File: config.mk
export PLATFORM = asap7
export DESIGN_NAME = stopwatch_input_ctrl
export DESIGN_NICKNAME = d
export VERILOG_FILES = /design/src/rtl/stopwatch_input_ctrl.sv
export SDC_FILE = /design/constraint.sdc
export NUM_CORES = 1
export LEC_CHECK = 0
export ABC_AREA = 1
export BUFFER_PORTS_ARGS = -buffer_cell BUFx2_ASAP7_75t_R
export CORE_MARGIN = 2.5
export CORE_UTILIZATION = 55
export CORNER = WC
export CTS_BUF_LIST = BUFx4_ASAP7_75t_R BUFx8_ASAP7_75t_R
export CTS_CLUSTER_SIZE = 16
export DETAILED_ROUTE_END_ITERATION = 12
export PLACE_DENSITY = 0.75
export SETUP_SLACK_MARGIN = 40.0
export SLEW_MARGIN = 20
export SYNTH_ARGS = -nofsm -noshare
export SYNTH_HDL_FRONTEND = slang
export SYNTH_SLANG_ARGS = --single-unit
File: constraint.sdc
# times in ps, capacitances in fF
create_clock -name clk -period 540 [get_ports clk]
set_clock_uncertainty 5 [all_clocks]
set_input_delay 162 -clock clk [delete_from_list [all_inputs] [get_ports clk]]
set_output_delay 162 -clock clk [all_outputs]
set_load 2 [all_outputs]
File: src/rtl/stopwatch_input_ctrl.sv
// Button/switch conditioning for the stopwatch counter: 2-flop sync, per-channel
// debounce, press pulses for the buttons and the pause/run toggle.
module stopwatch_input_ctrl #(
  parameter int unsigned DEBOUNCE_CYCLES = 500000
) (
  input  logic clk,
  input  logic rst,
  input  logic but0,
  input  logic but1,
  input  logic sw0,
  input  logic sw1,
  output logic pause,
  output logic clr_pulse,
  output logic pause_pulse,
  output logic adj,
  output logic sel
);

  localparam int unsigned NUM_CH  = 4;
  localparam int unsigned CNT_W   = $clog2(DEBOUNCE_CYCLES + 1);
  localparam int unsigned CH_BUT0 = 0;
  localparam int unsigned CH_BUT1 = 1;
  localparam int unsigned CH_SW0  = 2;
  localparam int unsigned CH_SW1  = 3;

  localparam logic [CNT_W-1:0] CNT_LAST = CNT_W'(DEBOUNCE_CYCLES - 1);

  logic [NUM_CH-1:0]            raw;
  logic [NUM_CH-1:0]            s1;
  logic [NUM_CH-1:0]            s2;
  logic [NUM_CH-1:0]            deb;
  logic [NUM_CH-1:0][CNT_W-1:0] cnt;
  logic [1:0]                   deb_d;

  assign raw = {sw1, sw0, but1, but0};

  // Two-flop synchroniser for the asynchronous board inputs
  always_ff @(posedge clk or posedge rst) begin
    if (rst) begin
      s1 <= '0;
      s2 <= '0;
    end else begin
      s1 <= raw;
      s2 <= s1;
    end
  end

  // Accept a new level only after DEBOUNCE_CYCLES consecutive differing samples
  always_ff @(posedge clk or posedge rst) begin
    if (rst) begin
      deb <= '0;
      cnt <= '0;
    end else begin
      for (int i = 0; i < int'(NUM_CH); i++) begin
        if (s2[i] == deb[i]) begin
          cnt[i] <= '0;
        end else if (cnt[i] == CNT_LAST) begin
          deb[i] <= s2[i];
          cnt[i] <= '0;
        end else begin
          cnt[i] <= cnt[i] + CNT_W'(1);
        end
      end
    end
  end

  // Edge-delay registers and pause toggle
  always_ff @(posedge clk or posedge rst) begin
    if (rst) begin
      deb_d <= '0;
      pause <= 1'b0;
    end else begin
      deb_d <= {deb[CH_BUT1], deb[CH_BUT0]};
      if (pause_pulse) begin
        pause <= ~pause;
      end
    end
  end

  // Rising-edge pulses are formed purely from registers, so they are glitch-free
  assign pause_pulse = deb[CH_BUT0] & ~deb_d[0];
  assign clr_pulse   = deb[CH_BUT1] & ~deb_d[1];
  assign adj         = deb[CH_SW0];
  assign sel         = deb[CH_SW1];

endmodule

==> impl_metrics.csv, run 1 <==
group,metric,value,unit
timing,relSlewSlack,0.413,
synth,syn_area,77.9,um^2
placed_design,hpwl,895,um
synth,synth-warning-count,1,
route,num_vias,4708,
global_routing,grt_max_degree,51,
route,wl,1150,um
timing,setup_violations,0,
route,antenna_left,0,
synth,ys_ff_latch,91,
timing,fmax,2.10,GHz
timing,hold_violations,0,
worst_setup_path,cp.required,373,ps
power,vdd_drop_max,988,uV
placed_design,io_buffers,10,
floorplan,die_area,286,um^2
route,m4WireLength,61,um
global_routing,grt_use_total,0.0517,
finish,utilization,0.631,
synth,synth.avg_cell_area,0.139,um^2
worst_setup_path,startpoint_type,"flop",
global_routing,grt_first_pass_wirelength,2010,um
route,wl_m3,606,um
timing,tightest_slew,188,ps
global_routing,grt-ovfl-total,0,
route,drc,0,
timing,grt_setup_unrepaired,"false",
clocking,clock_latency,94,ps
worst_setup_path,worstSetupPathType,"reg2out",
power,swShare,0.326,
power,seqPwrFrac,0.494,
floorplan,chipHeight,16.9,um
route,drt_iter0_markers,81,
finish,n_antenna_cell,0,
power,p_leak,760,nW
synth,synth_seq_area_share,0.443,
timing,slew_viol_final,0,
outcome,outcome,"finished, final reports clean",
placed_design,dpl.cell_count,749,
power,p_int,128,uW
job,drv_cap,0,
timing,fin_crit,475,ps
worst_setup_path,crit_path_end_kind,"output pin",
clocking,cts_hold_buf,0,
timing,fin_crit_sh,0.880,
finish,drive_gt1_frac,0.136,
clocking,h-tree-depth,3,
synth,synth_cell_type_count,22,
global_routing,first_global_vias,4576,
route,wl_m2,460,um
clocking,numClockSinks,91,
clocking,cts-resized-gates,0,
worst_setup_path,cp.arrival,308,ps
route,vias_per_cell,6.16,
placed_design,routabilityCongestion,0.519,
min_path,hold_path_class,"in2reg",
placed_design,dpl_cell_area,85.3,um^2
route,drt-pass1-iter-count,2,
timing,tns,0,ps
finish,syn2layout_area_growth,11.3,%
floorplan,initial_utilization,0.567,
power,power.share.clock,0.422,
clocking,cts_buffers,9,
synth,syn_inst,562,
finish,postLayoutCellArea,86.7,um^2
clocking,cts_tree,"done",
clocking,clock-root-buffer,"BUFx4",
finish,fin_nets,680,
power,p_per_area,2210,nW/um^2
floorplan,coreArea,137,um^2
power,p_switching,62.4,uW
clocking,max-clock-path-buffers,2,
clocking,path_clk_slew,39,ps
route,wl_per_cell,1.51,um
power,pwr-share-comb,0.084,
floorplan,io_pins,11,
floorplan,rows,43,
clocking,postCtsSetupBuffers,0,
floorplan,die_x,16.9,um
finish,nFillCells,744,
worst_setup_path,cp_max_fo,3,
finish,final_cells,764,
==> worst paths after layout <==
path	from	end	slack, ps	cells past startpoint
worst min register to register	s1[1]	s2[1]	60	1
worst max register to register	cnt[19]	cnt[33]	131	6
worst min-delay path	sw0	s1[2]	58	1
worst max-delay path	deb[0]	pause_pulse	65	3
max in group asynchronous	rst	cnt[5]	293	3
min in group asynchronous	rst	cnt[42]	92	2
==> metrics by stage <==
step / hold slack [ps] / worst slack [ps] / power [mW]
5_1_grt: 47.7 / 46.9 / 0.200
3_5_place_dp: 63.9 / 132 / 0.113
4_1_cts: 54.9 / 60.2 / 0.193
6_report: 57.8 / 64.9 / 0.192
3_3_place_gp: 62.4 / 142 / 0.113
2_1_floorplan: 62.2 / 158 / 0.111
==> power by group through the flow <==
stage / clock (mW) / sequential (mW) / combinational [mW]
4_1_cts: 0.0825 / 0.0947 / 0.0160
3_3_place_gp: 0 / 0.0974 / 0.0158
2_1_floorplan: 0 / 0.0973 / 0.0134
5_1_grt: 0.0882 / 0.0947 / 0.0173
3_5_place_dp: 0 / 0.0976 / 0.0159
6_report: 0.0809 / 0.0947 / 0.0160
==> final cells by class <==
type | count | area, um^2 | area share
Tap cell | 86 | 2.51 | 0.0289
Tie cell | 91 | 3.98 | 0.0459
Inverter | 83 | 3.70 | 0.0427
Multi-Input combinational cell | 385 | 39.6 | 0.456
Clock inverter | 3 | 0.190 | 0.00219
Clock buffer | 12 | 1.22 | 0.0141
Sequential cell | 91 | 34.5 | 0.398
Timing Repair Buffer | 13 | 1.02 | 0.0118
==> layer usage <==
metal | vias to the layer above | global-route usage | part of all wire
M1 | 1896 | - | -
M2 | 2658 | 0.114 | 0.40
M3 | 134 | 0.109 | 0.53
M4 | 20 | 0.0121 | 0.053
M5 | 0 | 0.0156 | 0.020
M6 | 0 | 0 | 0
M7 | - | 0 | 0
==> logic make-up (layout without fill, tap and decap cells) <==
logic type      after synthesis  after routing  synth area share
other cells                   1             91          0.000561
xor+xnor                      9              9            0.0185
compound gates               71             71             0.100
flops                        91             91             0.443
simple gates                305            305             0.389
buf+inv                      85            111            0.0488
==> flip-flops by register name (all words and copies together), names as in the netlist <==
register / flops
cnt: 76
deb: 4
s2: 4
deb_d: 2
pause: 1
s1: 4
==> worst max-delay path, stage by stage, from the launching register on <==
cell and delay (ps):
DFFASRHQNx1 105, INVx1 36, AND2x2 41, BUFx2 33
==> placed cells by master (no fill, tap or decap), drive strengths merged, types with 5 or more instances in the layout <==
cell       synthesis  final
AND2              29     29
AND3              42     42
AO21              13     13
AOI21             28     28
BUF                2     25
DFFASRHQN         91     91
INV               83     86
NAND2             91     91
NAND3             18     18
NOR2              98     98
NOR3              18     18
OA21               6      6
OAI21             24     24
TIEHI              1     91
XOR2               5      5
==> Yosys cell counts (all sizes together) <==
cell type / n / share of area
NOR2: 98 / 0.12
DFFASRHQN: 91 / 0.44
NAND2: 91 / 0.11
INV: 83 / 0.047
AND3: 42 / 0.047
AND2: 29 / 0.033
AOI21: 28 / 0.042
OAI21: 24 / 0.036
NAND3: 18 / 0.037
NOR3: 18 / 0.037
AO21: 13 / 0.015
OA21: 6 / 0.0079
XOR2: 5 / 0.010
AND4: 4 / 0.0052
OR3: 4 / 0.0045
XNOR2: 4 / 0.0082
BUF: 2 / 0.0019
OR2: 1 / 0.0011
TIEHI: 1 / 0.00056
Note: power is estimated with default switching activity, not from simulation.
==> inputs of run 2 (changes only) <==
--- a/config.mk
+++ b/config.mk
@@ -13,9 +13,9 @@
 export CTS_BUF_LIST = BUFx4_ASAP7_75t_R BUFx8_ASAP7_75t_R
 export CTS_CLUSTER_SIZE = 16
 export DETAILED_ROUTE_END_ITERATION = 12
-export PLACE_DENSITY = 0.75
+export PLACE_DENSITY = 0.73
 export SETUP_SLACK_MARGIN = 40.0
-export SLEW_MARGIN = 20
+export SLEW_MARGIN = 40
 export SYNTH_ARGS = -nofsm -noshare
 export SYNTH_HDL_FRONTEND = slang
 export SYNTH_SLANG_ARGS = --single-unit
==> constraint.sdc (replaced) <==
# times in ps, capacitances in fF
create_clock -name clk -period 530 [get_ports clk]
set_clock_uncertainty 5 [all_clocks]
set_input_delay 159 -clock clk [delete_from_list [all_inputs] [get_ports clk]]
set_output_delay 159 -clock clk [all_outputs]
set_load 2 [all_outputs]
==> run 2 against run 1 <==
  * Global-route usage is essentially flat
  * Design area increased by 0.37%
  * Worst setup slack got worse by 2.0 ps
  * Sequential cell count stayed put
  * Highest routed layer unchanged
==> impl_metrics.csv, run 2 (synthesis results as in run 1) <==
group,metric,value,unit
power,p_leak,767,nW
clocking,numClockSinks,91,
worst_setup_path,cp_max_fo,3,
timing,fin_crit_sh,0.881,
finish,largest_reg_flops,76,
worst_setup_path,startpoint_type,"flop",
route,wl_per_cell,1.49,um
job,drv_cap,0,
power,vdd_drop_max,1440,uV
finish,postLayoutCellArea,87.0,um^2
route,wl,1140,um
placed_design,io_buffers,10,
timing,relSlewSlack,0.454,
placed_design,hpwl,866,um
floorplan,chipHeight,16.9,um
route,drc,0,
floorplan,rows,43,
floorplan,die_x,16.9,um
clocking,clock-root-buffer,"BUFx4",
min_path,hp-start,"sw1",
finish,drive_gt1_frac,0.137,
clocking,cts_hold_buf,0,
route,vias_per_cell,6.25,
clocking,max-clock-path-buffers,2,
global_routing,grt_first_pass_wirelength,2010,um
timing,tns,0,ps
clocking,clock_latency,96,ps
power,seqPwrFrac,0.467,
global_routing,grt_use_total,0.0517,
finish,final_cell_mix,"NOR2x1 (91), DFFASRHQNx1 (91), TIEHIx1 (91)",
power,p_per_area,2370,nW/um^2
floorplan,coreArea,137,um^2
timing,slew_viol_final,0,
global_routing,grt-ovfl-total,0,
clocking,postCtsSetupBuffers,0,
worst_setup_path,cp.arrival,303,ps
timing,grt_setup_unrepaired,"false",
power,p_int,139,uW
timing,fin_crit,467,ps
floorplan,die_area,286,um^2
route,drt_iter0_markers,102,
timing,setup_violations,0,
timing,tightest_slew,175,ps
global_routing,first_global_vias,4598,
timing,hold_violations,0,
floorplan,initial_utilization,0.567,
outcome,outcome,"finished, final reports clean",
power,power.share.clock,0.454,
worst_setup_path,cp.required,366,ps
worst_setup_path,cp-startpoint,"deb[0]",
worst_setup_path,crit_path_end_kind,"output pin",
min_path,hold_path_class,"in2reg",
placed_design,routabilityCongestion,0.511,
clocking,cts_buffers,9,
route,num_vias,4782,
finish,syn2layout_area_growth,11.7,%
clocking,h-tree-depth,3,
worst_setup_path,timing.rr.start,"deb[0]",
power,p_switching,67.0,uW
floorplan,io_pins,11,
global_routing,grt_max_degree,46,
power,pwr-share-comb,0.079,
placed_design,dpl_cell_area,85.2,um^2
timing,fmax,2.14,GHz
worst_setup_path,worstSetupPathType,"reg2out",
power,swShare,0.325,
route,drt-pass1-iter-count,3,
clocking,cts_tree,"done",
clocking,cts-resized-gates,0,
route,antenna_left,0,
finish,top_register,"cnt",
clocking,path_clk_slew,42,ps
finish,n_antenna_cell,0,
finish,fin_nets,680,
## run 2: layout make-up
class                           instances  area (um^2)
Fill cell                             742         50.3
Multi-Input combinational cell        385         39.6
Sequential cell                        91         34.5
Tie cell                               91         3.98
Inverter                               83         3.70
Tap cell                               86         2.51
Clock buffer                           12         1.44
Timing Repair Buffer                   13         1.04
Clock inverter                          4        0.277
## run 2: layer usage
layer / global-route usage / routed length [um] / up-vias / share of wire
M7: 0 / 0 / - / 0
M5: 0.0177 / 26 / 0 / 0.023
M6: 0 / 0 / 0 / 0
M2: 0.119 / 458 / 2701 / 0.40
M1: - / - / 1897 / -
M4: 0.0108 / 70 / 24 / 0.061
M3: 0.104 / 587 / 160 / 0.51
## run 2: path summary, 6_finish.rpt
| kind | to | slack, ps | cells after the start |
|---|---|---|---|
| setup / recovery | pause_pulse | 63 | 3 |
| hold / removal | s1[3] | 52 | 1 |
| setup reg to reg | cnt[17] | 113 | 5 |
| hold reg to reg | s2[1] | 56 | 1 |
| max in group asynchronous | cnt[16] | 293 | 3 |
| min in group asynchronous | deb[3] | 91 | 2 |
## run 2: power groups by stage
stage / combinational [mW] / sequential [mW] / clock, mW
global placement: 0.0160 / 0.0993 / 0
floorplan: 0.0136 / 0.0992 / 0
finish: 0.0163 / 0.0963 / 0.0936
CTS: 0.0163 / 0.0963 / 0.0955
detailed placement: 0.0163 / 0.0994 / 0
global route: 0.0177 / 0.0965 / 0.100
## run 2: through the flow
stage	power, mW	util	cells	hold WS [ps]	setup slack (ps)
floorplan	0.113	-	652	62.2	148
global placement	0.115	0.621	748	62.3	132
detailed placement	0.116	0.621	748	63.1	122
CTS	0.208	0.633	764	48.1	49.3
global route	0.214	0.634	765	43.9	46.4
finish	0.206	0.634	765	52.0	62.9
## run 2: worst max-delay path: stages, from the launching register on
cell	delay, ps
DFFASRHQNx1	100
INVx1	34
AND2x2	41
BUFx2	33
==> inputs of run 3 (changes only) <==
--- a/config.mk
+++ b/config.mk
@@ -7,13 +7,15 @@
 export LEC_CHECK = 0
 export ABC_AREA = 1
 export BUFFER_PORTS_ARGS = -buffer_cell BUFx2_ASAP7_75t_R
+export CELL_PAD_IN_SITES_DETAIL_PLACEMENT = 1
+export CELL_PAD_IN_SITES_GLOBAL_PLACEMENT = 2
 export CORE_MARGIN = 2.5
-export CORE_UTILIZATION = 55
+export CORE_UTILIZATION = 45
 export CORNER = WC
 export CTS_BUF_LIST = BUFx4_ASAP7_75t_R BUFx8_ASAP7_75t_R
 export CTS_CLUSTER_SIZE = 16
 export DETAILED_ROUTE_END_ITERATION = 12
-export PLACE_DENSITY = 0.73
+export PLACE_DENSITY = 0.83
 export SETUP_SLACK_MARGIN = 40.0
 export SLEW_MARGIN = 40
 export SYNTH_ARGS = -nofsm -noshare
==> run 3 against run 2 <==
  * Worst setup slack got worse by 1.5 ps
  * Sequential power about the same
  * Design area rose by 0.17%
  * Final cell count rose by 1.0%
  * Sequential cell count unchanged
  * Die area is 15% higher
  * Total power decreased by 1.7%
  * Clock power is 3.7% lower
  * Largest cell class unchanged
==> impl_metrics.csv, run 3 (synthesis results as in run 1) <==
group,metric,value,unit
outcome,outcome,"finished, final reports clean",
clocking,clock-root-buffer,"BUFx4",
finish,syn2layout_area_growth,11.9,%
power,vdd_drop_max,1150,uV
finish,n_antenna_cell,0,
placed_design,routabilityCongestion,0.523,
worst_setup_path,cp.required,366,ps
finish,nFillCells,1168,
route,drc,0,
clocking,clock_latency,97,ps
clocking,cts_hold_buf,0,
power,swShare,0.352,
floorplan,rows,47,
min_path,hold_path_class,"in2reg",
power,pwr-share-comb,0.082,
clocking,numClockSinks,91,
timing,grt_setup_unrepaired,"false",
route,wl_per_cell,1.67,um
power,p_leak,765,nW
timing,fmax,2.13,GHz
worst_setup_path,cp_slowest_stage_delay,100,ps
clocking,path_clk_slew,44,ps
route,wl,1290,um
floorplan,initial_utilization,0.470,
global_routing,grt_first_pass_wirelength,2220,um
power,p_total,203,uW
timing,tightest_slew,173,ps
route,drt_iter0_markers,64,
timing,tns,0,ps
worst_setup_path,worstSetupPathType,"reg2out",
route,drt-pass1-iter-count,4,
clocking,cts-resized-gates,0,
worst_setup_path,regToRegSetupSlack,114,ps
worst_setup_path,startpoint_type,"flop",
global_routing,grt_max_degree,44,
route,vias_per_cell,6.19,
power,seqPwrFrac,0.474,
worst_setup_path,rr_endpoint,"cnt[33]",
placed_design,hpwl,981,um
clocking,h-tree-depth,3,
min_path,whs_path_depth,1,
timing,fin_crit,469,ps
worst_setup_path,timing.rr.start,"cnt[19]",
power,p_int,131,uW
global_routing,busiest_layer,"M2",
clocking,cts_buffers,9,
global_routing,grt-ovfl-total,0,
finish,drive_gt1_frac,0.137,
power,power.share.clock,0.444,
finish,utilization,0.525,
clocking,postCtsSetupBuffers,0,
timing,fin_crit_sh,0.884,
worst_setup_path,cp_slowest_cell,"DFFASRHQNx1",
global_routing,first_global_vias,4710,
route,antenna_left,0,
floorplan,die_area,330,um^2
worst_setup_path,crit_path_end_kind,"output pin",
finish,final_cell_mix,"NOR2x1 (91), DFFASRHQNx1 (91), TIEHIx1 (91)",
min_path,worstHoldEndpoint,"s1[2]",
job,drv_cap,0,
global_routing,use_m4,0.0115,
global_routing,gr-usage-m3,0.101,
floorplan,die_x,18.2,um
worst_setup_path,crit_family,"flip-flops",
floorplan,chipHeight,18.2,um
power,p_per_area,2330,nW/um^2
worst_setup_path,critPathBufInv,2,
worst_setup_path,cp_max_fo,3,
finish,fin_nets,680,
timing,hold_violations,0,
global_routing,grt_use_m2,0.119,
finish,largest_reg_flops,76,
worst_setup_path,cp.arrival,305,ps
timing,setup_violations,0,
min_path,hp-start,"sw0",
finish,top_register,"cnt",
clocking,max-clock-path-buffers,2,
clocking,cts_tree,"done",
floorplan,io_pins,11,
placed_design,io_buffers,10,
worst_setup_path,reg2regPathDepth,6,
timing,relSlewSlack,0.459,
power,p_switching,71.4,uW
global_routing,grt_use_total,0.0503,
floorplan,coreArea,166,um^2
timing,slew_viol_final,0,
route,num_vias,4782,
worst_setup_path,path_cells,"INVx1 -> AND2x2 -> BUFx2",
[run 3: cell types whose count changed in the layout (fill, tap and decap cells not counted)]
cell	before	now
BUFx3	1	0
BUFx6f	1	2
BUFx8	3	1
INVx4	2	3
INVx6	0	1
[run 3: worst max path at each step]
stage               startpoint          end  slack [ps]  cells past startpoint
global route            deb[0]  pause_pulse          43                      3
floorplan              cnt[19]      cnt[33]         148                      6
global placement       cnt[57]      cnt[70]         128                      6
CTS                     deb[0]  pause_pulse          46                      3
finish                  deb[0]  pause_pulse          61                      3
detailed placement     cnt[19]      cnt[33]         119                      6
[run 3: layout make-up]
type                       instances  area (um^2)  area share
clock buffer                      10         1.09      0.0125
clock inverter                     6        0.481     0.00552
inverter                          83         3.70      0.0425
multi-input combinational        385         39.6       0.454
sequential                        91         34.5       0.396
tap                               94         2.74      0.0315
tie                               91         3.98      0.0457
timing repair buffer              13         1.09      0.0125
[run 3: worst reg2reg max path, delay by kind of cell, from the launching register on]
family,cells,stage delay (ps)
DFF,1,120
and+or+nand+nor,6,260
[run 3: stage by stage]
step / std cells / cell area, um^2 / setup slack [ps] / hold WS (ps)
2_1_floorplan: 652 / 81.9 / 148 / 62.2
3_3_place_gp: 756 / 85.5 / 128 / 63.7
3_5_place_dp: 756 / 85.5 / 119 / 65.1
4_1_cts: 772 / 87.1 / 46.2 / 46.8
5_1_grt: 773 / 87.1 / 43.0 / 41.4
6_report: 773 / 87.1 / 61.4 / 50.8
[run 3: layer usage]
layer,up-vias,part of all wire,wire [um]
M1,1897,-,-
M3,134,0.50,642
M5,0,0.017,22
M2,2734,0.44,563
M4,17,0.050,65
M6,0,0,0
M7,-,0,0
[run 3: power by group through the flow]
stage / logic [mW] / clock network, mW / registers [mW]
2_1_floorplan: 0.0136 / 0 / 0.0992
4_1_cts: 0.0166 / 0.0927 / 0.0963
6_report: 0.0166 / 0.0901 / 0.0962
3_5_place_dp: 0.0165 / 0 / 0.0994
5_1_grt: 0.0179 / 0.0975 / 0.0964
3_3_place_gp: 0.0164 / 0 / 0.0993
